$ cat config.mk
export PLATFORM = asap7
export DESIGN_NAME = button_mmio
export DESIGN_NICKNAME = d
export VERILOG_FILES = /design/src/rtl/button_mmio_pkg.sv /design/src/rtl/btn_debounce.sv /design/src/rtl/button_mmio.sv
export SDC_FILE = /design/constraint.sdc
export NUM_CORES = 1
export LEC_CHECK = 0
export BUFFER_PORTS_ARGS = -buffer_cell BUFx3_ASAP7_75t_R
export CAP_MARGIN = 15
export CORE_MARGIN = 2.5
export CORE_UTILIZATION = 50
export CORNER = BC
export DETAILED_ROUTE_END_ITERATION = 16
export PLACE_DENSITY = 0.75
export REMOVE_ABC_BUFFERS = 1
export SKIP_CTS_REPAIR_TIMING = 1
export SLEW_MARGIN = 20
export SYNTH_ARGS = -nofsm -noshare
export SYNTH_HDL_FRONTEND = slang
export SYNTH_SLANG_ARGS = --single-unit
$ cat constraint.sdc
# times in ps, capacitances in fF
create_clock -name clk -period 527 [get_ports clk]
set_clock_uncertainty 10 [all_clocks]
set_input_delay 0 -clock clk [delete_from_list [all_inputs] [get_ports clk]]
set_output_delay 0 -clock clk [all_outputs]
set_load 1 [all_outputs]
$ cat src/rtl/button_mmio_pkg.sv
// Shared constants for the memory-mapped push buttons: word addresses decoded
// by the data memory and the default debounce window.
package button_mmio_pkg;

  localparam logic [31:0] UP_ADDR          = 32'h0000_1008;
  localparam logic [31:0] DOWN_ADDR        = 32'h0000_1010;
  localparam int          DB_LIMIT_DEFAULT = 250000;
  localparam int          DB_CNT_W_DEFAULT = 18;

endpackage

$ cat src/rtl/btn_debounce.sv
// One button path: 2-FF synchronizer, stable-level debouncer and a registered
// pulse marking each accepted 0->1 change of the debounced level.
module btn_debounce #(
  parameter int DB_LIMIT = 250000,
  parameter int DB_CNT_W = 18
) (
  input  logic clk,
  input  logic reset,
  input  logic raw,
  output logic level,
  output logic rise
);

  localparam logic [DB_CNT_W-1:0] CNT_LAST = DB_CNT_W'(DB_LIMIT - 1);

  logic                sync1;
  logic                synced;
  logic [DB_CNT_W-1:0] cnt;

  always_ff @(posedge clk or negedge reset) begin
    if (!reset) begin
      sync1  <= 1'b0;
      synced <= 1'b0;
      cnt    <= '0;
      level  <= 1'b0;
      rise   <= 1'b0;
    end else begin
      sync1  <= raw;
      synced <= sync1;
      rise   <= 1'b0;
      // Any return to the current level before the window ends drops the count.
      if (synced == level) begin
        cnt <= '0;
      end else if (cnt == CNT_LAST) begin
        level <= synced;
        cnt   <= '0;
        rise  <= synced;
      end else begin
        cnt <= cnt + 1'b1;
      end
    end
  end

endmodule

$ cat src/rtl/button_mmio.sv
// Sticky, read-to-clear press flags for the up/down buttons seen by the CPU
// through the data memory.
module button_mmio
  import button_mmio_pkg::*;
#(
  parameter int WIDTH    = 32,
  parameter int DB_LIMIT = DB_LIMIT_DEFAULT,
  parameter int DB_CNT_W = DB_CNT_W_DEFAULT
) (
  input  logic             clk,
  input  logic             reset,
  input  logic             btn_up_raw,
  input  logic             btn_down_raw,
  input  logic             memread,
  input  logic [WIDTH-1:0] adr,
  output logic             up,
  output logic             down,
  output logic             up_level,
  output logic             down_level
);

  localparam logic [WIDTH-1:0] UP_A   = WIDTH'(UP_ADDR);
  localparam logic [WIDTH-1:0] DOWN_A = WIDTH'(DOWN_ADDR);

  logic up_rise;
  logic down_rise;

  btn_debounce #(.DB_LIMIT(DB_LIMIT), .DB_CNT_W(DB_CNT_W)) u_db_up (
    .clk   (clk),
    .reset (reset),
    .raw   (btn_up_raw),
    .level (up_level),
    .rise  (up_rise)
  );

  btn_debounce #(.DB_LIMIT(DB_LIMIT), .DB_CNT_W(DB_CNT_W)) u_db_down (
    .clk   (clk),
    .reset (reset),
    .raw   (btn_down_raw),
    .level (down_level),
    .rise  (down_rise)
  );

  // A press wins over a clearing read in the same cycle so no press is lost.
  always_ff @(posedge clk or negedge reset) begin
    if (!reset) begin
      up   <= 1'b0;
      down <= 1'b0;
    end else begin
      if (up_rise)
        up <= 1'b1;
      else if (memread && (adr == UP_A))
        up <= 1'b0;

      if (down_rise)
        down <= 1'b1;
      else if (memread && (adr == DOWN_A))
        down <= 1'b0;
    end
  end

endmodule

## Word level (Yosys, flattened, before mapping)

Cells that the tools add are included.

| operators by class | value |
|---|---|
| mux-type cells | 12 |
| bitwise gates (word level) | 2 |
| eq/ne operators | 6 |
| add/sub/neg operators | 2 |
| reductions and logical operators | 6 |

Operators by type and width:

| operator | count |
|---|---|
| 18-bit two-way mux | 4 |
| 32-bit by 13-bit == test with 1-bit output, second input constant | 2 |
| 18-bit by 1-bit adder with 18-bit output, second input constant | 2 |
| 18-bit == test, second input constant | 2 |
| 1-bit two-way mux | 8 |
| 2-bit AND reduction | 2 |
| 2-bit nonzero test | 2 |
| 1-bit == test | 2 |
| 1-bit logical AND | 2 |
| 1-bit NOT | 2 |

| word-level totals | value |
|---|---|
| output and inout bits | 4 |
| bits of input ports | 37 |
| register bits after elaboration | 46 |
| logic and storage cells | 40 |

## Longest topological paths before layout

Gate-level depths: netlist (run 1).

| logic depth | value |
|---|---|
| depth in word-level cells | 4 |
| gate-level depth with buffers | 6 |
| gate-level depth less buffers | 4 |

## Modules after synthesis

A second synthesis (run 1) with hierarchy kept.

| second synthesis, totals | value |
|---|---|
| cells, all modules | 239 |
| area total of the unflattened synthesis | 35.779 um^2 |

By module, submodules not included:

| module | seq. area each (um^2) | area each (um^2) | instances | cells each |
|---|---|---|---|---|
| btn_debounce | 8.340 | 16.461 | 2 | 107 |
| button_mmio | 0.758 | 2.858 | 1 | 25 |

## Least setup slack after synthesis (run 1)

No wires, ideal clock.

| timing | value |
|---|---|
| path kind | register -> register |
| from | reg u_db_down.cnt[0] |
| to | reg u_db_down.cnt[15] |
| data arrival time | 189.2 ps |
| cell stages (with the launch flop) | 7 |
| data required time | 512.1 ps |
| path buffers | 2 |
| slack | 322.9 ps |
| setup time | 4.9 ps |
| path through | DFFASRHQNx1 -> OR5x1 -> BUFx3 -> OR4x1 -> BUFx6f -> OR4x1 -> AND3x2 |

| between the ends | value |
|---|---|
| longest elaborated chain between the ends | 3 |
| elaborated cells between the ends (all ways) | 4 |
| classes of those cells | 1 x add/sub; 1 x eq/ne; 2 x mux |

Ends and longest elaborated chain:

| what | line | source |
|---|---|---|
| start, declared | btn_debounce.sv:18 | `logic [DB_CNT_W-1:0] cnt;` |
| start signal, assigned | btn_debounce.sv:39 | `cnt <= cnt + 1'b1;` |
| 18-bit by 1-bit adder with 18-bit output / 18-bit == test (equally long branches) | btn_debounce.sv:39, btn_debounce.sv:34 |  |
| 18-bit two-way mux * | btn_debounce.sv:34 | `end else if (cnt == CNT_LAST) begin` |
| 18-bit two-way mux * | btn_debounce.sv:32 | `if (synced == level) begin` |

Every way passes the cells marked *; elsewhere a longest branch is shown, timed or not.
A chain may end at the register's enable or synchronous reset.

## Final worst setup path (run 1)

| timing | value |
|---|---|
| from | reg u_db_down.cnt[0] |
| to | reg u_db_down.cnt[13] |

The elaborated chain is that of the path after synthesis.

==> key figures, run 1 <==
Placement
  – GPL Wtd Cong: 0.5540
  – I/O Buffers: 40
  – Dpl hpwl: 530.7 um
  – Placed instance area: 42.59 um2

Global routing
  – Largest net degree at the start of global routing: 47
  – Gr ovfl total: 0
  – Number of global-route vias before repair: 2275
  – First-pass GRT wire length: 1102 um
  – Total track usage: 4.604%

Die
  – Die area: 181.8 um2
  – Core ar.: 68.23 um2
  – Num rows: 30
  – Die height: 13.48 um
  – Boundary pin count: 41
  – DIE WIDTH: 13.48 um
  – Initial core utilization: 52.73%

Critical path
  – Largest stage delay on the critical path: 62 ps
  – Critical Setup Path Class: flop to flop
  – Cell count of the worst reg-to-reg path: 4
  – Crit-path slowest cell: DFFASRHQNx1
  – CP delay by family, top: simple AND/OR/NAND/NOR gates
  – Worst r2r dst: u_db_down.cnt[13]
  – Worst-path maximum fanout: 9
  – Crit path required time: 545 ps
  – CP arrival: 244 ps
  – Crit-path cells: OR5x1 -> OR4x1 -> OAI21x1 -> OA211x2
  – Worst setup SP type: flop
  – Worst Path Buf+Inv: 0
  – R2R Path Start: u_db_down.cnt[0]
  – R2R Setup Slk: 301 ps
  – Levels on crit path: 4
  – Critical path endpoint category: flop

STA
  – Final min period: 226.2 ps
  – Unrepaired setup endpoints after global routing: no
  – Final-report hold violation count: 0
  – Slew HR: 53.64%
  – # setup viols final: 0
  – Fmax: 4.421 GHz
  – Fin. max-slew vios: 0
  – Setup tns final: 0 ps
  – Final period utilization: 42.93%
  – Slew @ Worst Pin: 148.4 ps

Detailed routing
  – Post-Route WL: 704 um
  – Wire per inst: 1.738 um
  – Via density: 6.365
  – Via count: 2578
  – Routed Antenna Nets: 0
  – Router iterations before antenna repair: 3
  – 1st-iter DRT viols: 80
  – DR DRC count: 0

Logic synthesis
  – Ys flop type: DFFASRHQNx1
  – Async S/R FF share, synth: 100.0%
  – Register area share after synthesis: 48.46%
  – Most common cell in the netlist: DFFASRHQNx1
  – Cell Area, Synth: 35.98 um2
  – Post-Synthesis Cells: 240
  – Syn avg cell area: 0.1499 um2
  – Share of the synthesized area in the top cell type: 48.46%
  – Yosys reg bits: 46
  – Distinct cells, synth: 31
  – Synth area leader: DFFASRHQNx1
  – Post-synth top cells: DFFASRHQNx1, INVx1, AND3x1
  – YS warnings: 1
  – Top post-synthesis cells by area: DFFASRHQNx1, OR4x1, AND3x1

Clock network
  – Skew-Pair Late Insertion Delay: 41 ps
  – CTS root buf: BUFx2
  – Cts bufs inserted: 5
  – CTS tree: built
  – CTS HTree Levels: 2
  – Longest Clk Path Bufs: 2
  – Clock slew at reported path FFs: 31 ps
  – Clock Sinks: 46

Hold path
  – Worst min-delay path endpoint: up
  – Hold Path Origin: adr[11]
  – Hold Crit Depth: 4
  – Min-Delay Path Class: input port to flop

Power
  – Clock Power Share: 42.7%
  – VDD IR max: 1232 uV
  – Switching part of the total power: 30.77%
  – Pwr Total: 0.0001826 W
  – Sequential share of power: 44.1%
  – Leakage power total: 20.37 nW
  – PwrDens: 4073 nW/um2
  – P_int: 0.0001264 W
  – Comb pwr share: 13.2%
  – Net Sw Power: 0.00005619 W

Run
  – Max Cap Viol: 0

Cells and area
  – Final nets: 381
  – Design Area, Final: 44.83 um2
  – Share of post-route cells with drive strength above 1: 30.43%
  – Growth of design area from synthesis to finish: 24.60%
  – Ant diodes: 0

Status
  – Status: finished, final reports clean
state kept, by name, summed over array words and instances, names as in the netlist:
name,count
down,1
u_db_down.cnt,18
u_db_down.level,1
u_db_down.rise,1
u_db_down.sync1,1
u_db_down.synced,1
u_db_up.cnt,18
u_db_up.level,1
u_db_up.rise,1
u_db_up.sync1,1
u_db_up.synced,1
up,1
area by class of cell:
cell class                 instances  area (um2)
timing repair buffer              59       4.884
tap                               60       1.750
tie                               46       2.012
sequential                        46       17.44
inverter                          30       1.312
multi-input combinational        156       16.58
clock buffer                       7      0.7727
clock inverter                     1     0.08748
fill                             382       23.40
metrics by stage:
step           hold WS [ps]  cells  worst slack (ps)  utilization, %
6_report              1.916    405             300.8           65.71
5_1_grt              0.3384    405             295.5           65.71
4_1_cts              -57.52    386             302.3           63.68
3_5_place_dp         -9.690    378             308.6           62.41
3_3_place_gp         -9.755    378             311.3           62.41
2_1_floorplan        -26.90    278             318.1               -
logic make-up after synthesis:
family,Yosys count,share of synthesized area (%)
buf+inv,37,5.348
compound gates,24,9.481
other cells,1,0.1216
flops,46,48.46
xor+xnor,6,2.674
simple gates,126,33.91
worst reg2reg max path, stage by stage (launching register included):
cell and delay, ps:
DFFASRHQNx1 62, OR5x1 54, OR4x1 51, OAI21x1 14
OA211x2 21
worst max-delay path by stage:
stage | from | end | slack (ps)
4_1_cts | u_db_down.cnt[0] | u_db_down.cnt[13] | 302
5_1_grt | u_db_down.cnt[0] | u_db_down.cnt[12] | 296
3_3_place_gp | u_db_down.cnt[0] | u_db_down.cnt[15] | 311
2_1_floorplan | u_db_down.cnt[0] | u_db_down.cnt[13] | 318
6_report | u_db_down.cnt[0] | u_db_down.cnt[13] | 301
3_5_place_dp | u_db_down.cnt[0] | u_db_down.cnt[15] | 309
cells in the final DEF (no fill, tap or decap), types with 10 or more instances in the layout:
master and count:
AND4x1 10, INVx1 30, DFFASRHQNx1 46, OR4x1 20
NAND2x1 18, BUFx2 24, TIEHIx1 46, OR3x1 18
BUFx3 40, AND3x1 22
per-layer routing:
| metal | GRT usage (%) | vias to the layer above | part of all wire (%) | wire length [um] |
|---|---|---|---|---|
| M1 | - | 1014 | - | - |
| M2 | 12.63 | 1417 | 47 | 332 |
| M3 | 7.548 | 136 | 41 | 286 |
| M4 | 1.422 | 11 | 11 | 75 |
| M5 | 0.9581 | 0 | 1.4 | 10 |
| M6 | 0 | 0 | 0 | 0 |
| M7 | 0 | - | 0 | 0 |
power by group through the flow:
stage / combinational [W] / clock, W / sequential, W
after floorplan: 0.00000990 / 0 / 0.0000828
after global placement: 0.0000210 / 0 / 0.0000829
after detailed placement: 0.0000211 / 0 / 0.0000830
after CTS: 0.0000212 / 0.0000792 / 0.0000805
after global routing: 0.0000255 / 0.0000827 / 0.0000807
final: 0.0000242 / 0.0000779 / 0.0000805
(Power assumes the default switching activity.)
==> run 2: changes to the inputs <==
Settings changed: PLACE_DENSITY 0.75 to 0.77.
Clock period 527 ps to 190 ps, I/O delays scaled along.
==> key figures, run 2 (same netlist as run 1, synthesis figures left out) <==
Critical path
  – Critical Setup Path Class: flop to flop (unchanged)
  – CP arrival: 210 ps (was 244 ps)
  – Crit path required time: 211 ps (was 545 ps)
  – R2R Path Start: u_db_down.cnt[4] (was u_db_down.cnt[0])
  – Worst-path maximum fanout: 5 (was 9)
  – Critical path endpoint category: flop (unchanged)
  – Setup crit start: u_db_down.cnt[4] (was u_db_down.cnt[0])
  – Worst setup SP type: flop (unchanged)

Placement
  – Placed cells: 413 (was 378)
  – I/O Buffers: 40 (unchanged)
  – GPL Wtd Cong: 0.5548 (was 0.5540)
  – Dpl hpwl: 582 um (was 530.7 um)

Power
  – Sequential share of power: 43.8% (was 44.1%)
  – Switching part of the total power: 32.02% (was 30.77%)
  – Pwr Total: 0.0005017 W (was 0.0001826 W)
  – VDD IR max: 3394 uV (was 1232 uV)
  – Leakage power total: 26.43 nW (was 20.37 nW)
  – Comb pwr share: 15.7% (was 13.2%)
  – PwrDens: 10320 nW/um2 (was 4073 nW/um2)
  – P_int: 0.0003410 W (was 0.0001264 W)
  – Clock Power Share: 40.6% (was 42.7%)
  – Net Sw Power: 0.0001606 W (was 0.00005619 W)

Detailed routing
  – WL M3: 348 um (was 286 um)
  – WL M4: 83 um (was 75 um)
  – DR DRC count: 0 (unchanged)
  – Via count: 2814 (was 2578)
  – Via density: 6.324 (was 6.365)
  – Router iterations before antenna repair: 3 (unchanged)
  – Routed length on M2: 323 um (was 332 um)
  – 1st-iter DRT viols: 58 (was 80)
  – Post-Route WL: 765 um (was 704 um)
  – Wire per inst: 1.719 um (was 1.738 um)
  – Routed Antenna Nets: 0 (unchanged)

Global routing
  – Number of global-route vias before repair: 2474 (was 2275)
  – First-pass GRT wire length: 1192 um (was 1102 um)
  – Total track usage: 4.987% (was 4.604%)
  – Largest net degree at the start of global routing: 47 (unchanged)
  – Gr ovfl total: 0 (unchanged)

Die
  – Boundary pin count: 41 (unchanged)
  – Num rows: 30 (unchanged)
  – Die height: 13.48 um (unchanged)
  – Core ar.: 68.23 um2 (unchanged)
  – Initial core utilization: 52.73% (unchanged)
  – Die area: 181.8 um2 (unchanged)
  – DIE WIDTH: 13.48 um (unchanged)

STA
  – Unrepaired setup endpoints after global routing: yes (was no)
  – Final period utilization: 99.51% (was 42.93%)
  – Slew HR: 52.30% (was 53.64%)
  – Fin. max-slew vios: 0 (unchanged)
  – Fmax: 5.289 GHz (was 4.421 GHz)
  – # setup viols final: 0 (unchanged)
  – Final min period: 189.1 ps (was 226.2 ps)
  – Final-report hold violation count: 0 (unchanged)
  – Slew @ Worst Pin: 152.6 ps (was 148.4 ps)

Clock network
  – CTS HTree Levels: 2 (unchanged)
  – CTS root buf: BUFx2 (unchanged)
  – Cts bufs inserted: 5 (unchanged)
  – CTS tree: built (unchanged)
  – Longest Clk Path Bufs: 2 (unchanged)
  – Clock slew at reported path FFs: 31 ps (about the same)
  – Skew-Pair Late Insertion Delay: 41 ps (about the same)
  – Clock Sinks: 46 (unchanged)

Cells and area
  – Final design utilization: 71.26% (was 65.71%)
  – Ant diodes: 0 (unchanged)
  – Leading cell types in the layout, fill and taps excluded: BUFx3, DFFASRHQNx1, TIEHIx1 (was DFFASRHQNx1, TIEHIx1, BUFx3)
  – Share of post-route cells with drive strength above 1: 38.44% (was 30.43%)
  – Biggest regs: u_db_down.cnt: 18 flops, u_db_up.cnt: 18 flops (unchanged)
  – Growth of design area from synthesis to finish: 35.13% (was 24.60%)
  – Most common cell after layout, fill and taps aside: BUFx3
  – Layout Cells excl Fill: 445 (was 405)
  – Fill cells: 350 (was 382)
  – Final nets: 421 (was 381)

Status
  – Status: finished, final reports clean (unchanged)

Run
  – Max Cap Viol: 0 (unchanged)

Hold path
  – Hold Path Origin: adr[11] (unchanged)
  – Min-Delay Path Class: input port to flop (unchanged)
[run 2: final timing paths]
kind	slack, ps	endpoint	depth (start not counted)
worst max-delay path	0.9	u_db_down.cnt[8]	5
worst min-delay path	2	up	4
worst max register to register	0.9	u_db_down.cnt[8]	5
worst min register to register	19	u_db_down.synced	1
max in group asynchronous	130	u_db_up.cnt[12]	4
min in group asynchronous	3	u_db_down.cnt[12]	4
[run 2: worst max-delay path: stages (launching register included)]
cell and delay, ps:
DFFASRHQNx1 51, BUFx3 18, OR5x1 39, OR4x1 33, NAND2x1 10, AND3x1 18
[run 2: through the flow]
| stage | hold WS, ps | cell area, um2 | setup TNS (ps) | setup slack [ps] |
|---|---|---|---|---|
| floorplan | -26.90 | 37.34 | -189.5 | -18.90 |
| global placement | -9.674 | 45.71 | 0 | 4.226 |
| detailed placement | -9.619 | 45.71 | 0 | 0.2125 |
| CTS | -57.35 | 46.48 | -19.47 | -5.323 |
| global route | 0.7038 | 48.62 | -5.216 | -2.787 |
| finish | 1.934 | 48.62 | 0 | 0.9353 |
[run 2: area by class of cell]
class / count / area, um2 / share of cell area, %
flip-flops and latches: 46 / 17.44 / 35.86
multi-input cells: 157 / 16.99 / 34.93
repair buffers: 98 / 8.354 / 17.18
tie cells: 46 / 2.012 / 4.138
well taps: 60 / 1.750 / 3.598
inverters: 30 / 1.312 / 2.699
clock buffers: 7 / 0.6707 / 1.379
clock inverters: 1 / 0.1021 / 0.2099
[run 2: routing by layer]
| layer | global-route usage, % | vias to the layer above | share of wire [%] |
|---|---|---|---|
| M7 | 0 | - | 0 |
| M6 | 0 | 0 | 0 |
| M5 | 0.9804 | 0 | 1.4 |
| M4 | 1.487 | 13 | 11 |
| M3 | 9.091 | 174 | 45 |
| M2 | 12.71 | 1530 | 42 |
| M1 | - | 1097 | - |
[run 2: power by group through the flow]
| stage | logic [W] | clock network [W] | registers, W |
|---|---|---|---|
| finish | 0.0000786 | 0.000204 | 0.000219 |
| global route | 0.0000828 | 0.000216 | 0.000220 |
| CTS | 0.0000704 | 0.000206 | 0.000219 |
| detailed placement | 0.0000702 | 0 | 0.000227 |
| global placement | 0.0000698 | 0 | 0.000226 |
| floorplan | 0.0000274 | 0 | 0.000230 |
==> run 3: changes to the inputs <==
Settings changed: PLACE_DENSITY 0.77 to 0.75.
Clock period 190 ps to 230 ps, I/O delays scaled along.
==> key figures, run 3 (same netlist as run 1, synthesis figures left out) <==
Power
  – PwrDens: 9383 nW/um2 (was 10320 nW/um2)
  – P_int: 0.0002984 W (was 0.0003410 W)
  – Net Sw Power: 0.0001261 W (was 0.0001606 W)
  – Leakage power total: 20.96 nW (was 26.43 nW)
  – Switching part of the total power: 29.70% (was 32.02%)
  – Comb pwr share: 14.1% (was 15.7%)
  – Clock Power Share: 42.9% (was 40.6%)
  – VDD IR max: 2687 uV (was 3394 uV)
  – Sequential share of power: 43.0% (was 43.8%)

Clock network
  – Clock Sinks: 46 (unchanged)
  – CTS HTree Levels: 2 (unchanged)
  – Skew-Pair Late Insertion Delay: 41 ps (about the same)
  – Cts bufs inserted: 5 (unchanged)
  – Longest Clk Path Bufs: 2 (unchanged)
  – CTS root buf: BUFx2 (unchanged)
  – Clock slew at reported path FFs: 29 ps (was 31 ps)
  – CTS tree: built (unchanged)

Critical path
  – CP arrival: 232 ps (was 210 ps)
  – Setup crit start: u_db_up.cnt[2] (was u_db_down.cnt[4])
  – Worst setup SP type: flop (unchanged)
  – Critical Setup Path Class: flop to flop (unchanged)
  – R2R Setup Slk: 14 ps (was 0.9 ps)
  – Crit path required time: 246 ps (was 211 ps)
  – Critical path endpoint category: flop (unchanged)
  – Worst-path maximum fanout: 9 (was 5)
  – R2R Path Start: u_db_up.cnt[2] (was u_db_down.cnt[4])

Cells and area
  – Ant diodes: 0 (unchanged)
  – Leading cell types in the layout, fill and taps excluded: DFFASRHQNx1, TIEHIx1, BUFx3 (was BUFx3, DFFASRHQNx1, TIEHIx1)
  – Storage element area: 17.44 um2 (unchanged)
  – Final design utilization: 66.30% (was 71.26%)
  – Multi-input gate area: 16.58 um2 (was 16.99 um2)
  – Design Area, Final: 45.24 um2 (was 48.62 um2)
  – Final nets: 386 (was 421)
  – Growth of design area from synthesis to finish: 25.73% (was 35.13%)
  – Fill cells: 358 (was 350)
  – Biggest regs: u_db_down.cnt: 18 flops, u_db_up.cnt: 18 flops (unchanged)
  – Layout Cells excl Fill: 409 (was 445)
  – Share of post-route cells with drive strength above 1: 31.23% (was 38.44%)

Hold path
  – Min-Delay Path Class: input port to flop (unchanged)
  – Hold Path Origin: adr[11] (unchanged)

Run
  – Max Cap Viol: 0 (unchanged)

Global routing
  – Largest net degree at the start of global routing: 47 (unchanged)
  – Total track usage: 4.612% (was 4.987%)
  – Number of global-route vias before repair: 2215 (was 2474)
  – Gr ovfl total: 0 (unchanged)
  – First-pass GRT wire length: 1101 um (was 1192 um)

STA
  – Worst Slack Setup Final: 13.86 ps (was 0.9353 ps)
  – Slew HR: 51.59% (was 52.30%)
  – Final min period: 216.1 ps (was 189.1 ps)
  – Slew @ Worst Pin: 154.9 ps (was 152.6 ps)
  – Unrepaired setup endpoints after global routing: no (was yes)
  – Final period utilization: 93.97% (was 99.51%)
  – Setup tns final: 0 ps (unchanged)
  – Fmax: 4.627 GHz (was 5.289 GHz)
  – Fin. max-slew vios: 0 (unchanged)
  – # setup viols final: 0 (unchanged)
  – Final-report hold violation count: 0 (unchanged)

Placement
  – Dpl hpwl: 542 um (was 582 um)
  – Setup WS pre-CTS: 19.75 ps (was 0.2125 ps)
  – GPL Wtd Cong: 0.5489 (was 0.5548)
  – I/O Buffers: 40 (unchanged)
  – Placed cells: 383 (was 413)
  – Placed instance area: 43.03 um2 (was 45.71 um2)

Die
  – Num rows: 30 (unchanged)
  – Die height: 13.48 um (unchanged)
  – Core ar.: 68.23 um2 (unchanged)
  – Initial core utilization: 52.73% (unchanged)
  – Boundary pin count: 41 (unchanged)
  – DIE WIDTH: 13.48 um (unchanged)
  – Die area: 181.8 um2 (unchanged)

Detailed routing
  – Post-Route WL: 723 um (was 765 um)
  – Wire per inst: 1.768 um (was 1.719 um)
  – DR DRC count: 0 (unchanged)
  – 1st-iter DRT viols: 87 (was 58)
  – Router iterations before antenna repair: 4 (was 3)
  – Via count: 2637 (was 2814)
  – Via density: 6.447 (was 6.324)
  – Routed Antenna Nets: 0 (unchanged)

Status
  – Status: finished, final reports clean (unchanged)
-- run 3: power groups by stage --
stage                     Sequential, W  Combinational, W  Clock, W
after global routing           0.000183         0.0000629  0.000194
final                          0.000183         0.0000599  0.000182
after global placement         0.000188         0.0000524         0
after detailed placement       0.000188         0.0000530         0
after CTS                      0.000182         0.0000530  0.000185
after floorplan                0.000190         0.0000227         0
-- run 3: path summary, 6_finish.rpt --
| path | cells after the start | end |
|---|---|---|
| max | 4 | u_db_up.level |
| min | 4 | up |
| max reg2reg | 4 | u_db_up.level |
| min reg2reg | 1 | u_db_up.synced |
| max in group asynchronous | 4 | u_db_up.cnt[3] |
| min in group asynchronous | 4 | u_db_down.cnt[13] |
-- run 3: final cells by class --
class                      instances  share of cell area (%)
clock buffer                       7                   1.837
tap                               60                   3.867
timing repair buffer              64                   11.76
sequential                        46                   38.54
inverter                          30                   2.900
tie                               46                   4.447
multi-input combinational        156                   36.64
-- run 3: critical path, stage by stage (launching register included) --
cell,delay (ps)
DFFASRHQNx1,55
OR4x1,50
OR2x2,26
OR4x1,46
AOI21x1,14
-- run 3: per-stage QoR --
step / power, W / hold slack (ps)
final: 0.0004245 / 3.618
after detailed placement: 0.0002412 / -9.664
after global placement: 0.0002406 / -9.719
after floorplan: 0.0002123 / -26.90
after CTS: 0.0004203 / -56.62
after global routing: 0.0004394 / 0.3002
-- run 3: per-layer routing --
layer  track usage [%]  share of wire, %  vias to the layer above  wire (um)
M7                   0                 0                        -          0
M6                   0                 0                        0          0
M5               1.025               1.5                        0         11
M4               1.422                10                        9         73
M3               7.697                42                      141        303
M2               12.45                46                     1464        335
M1                   -                 -                     1023          -
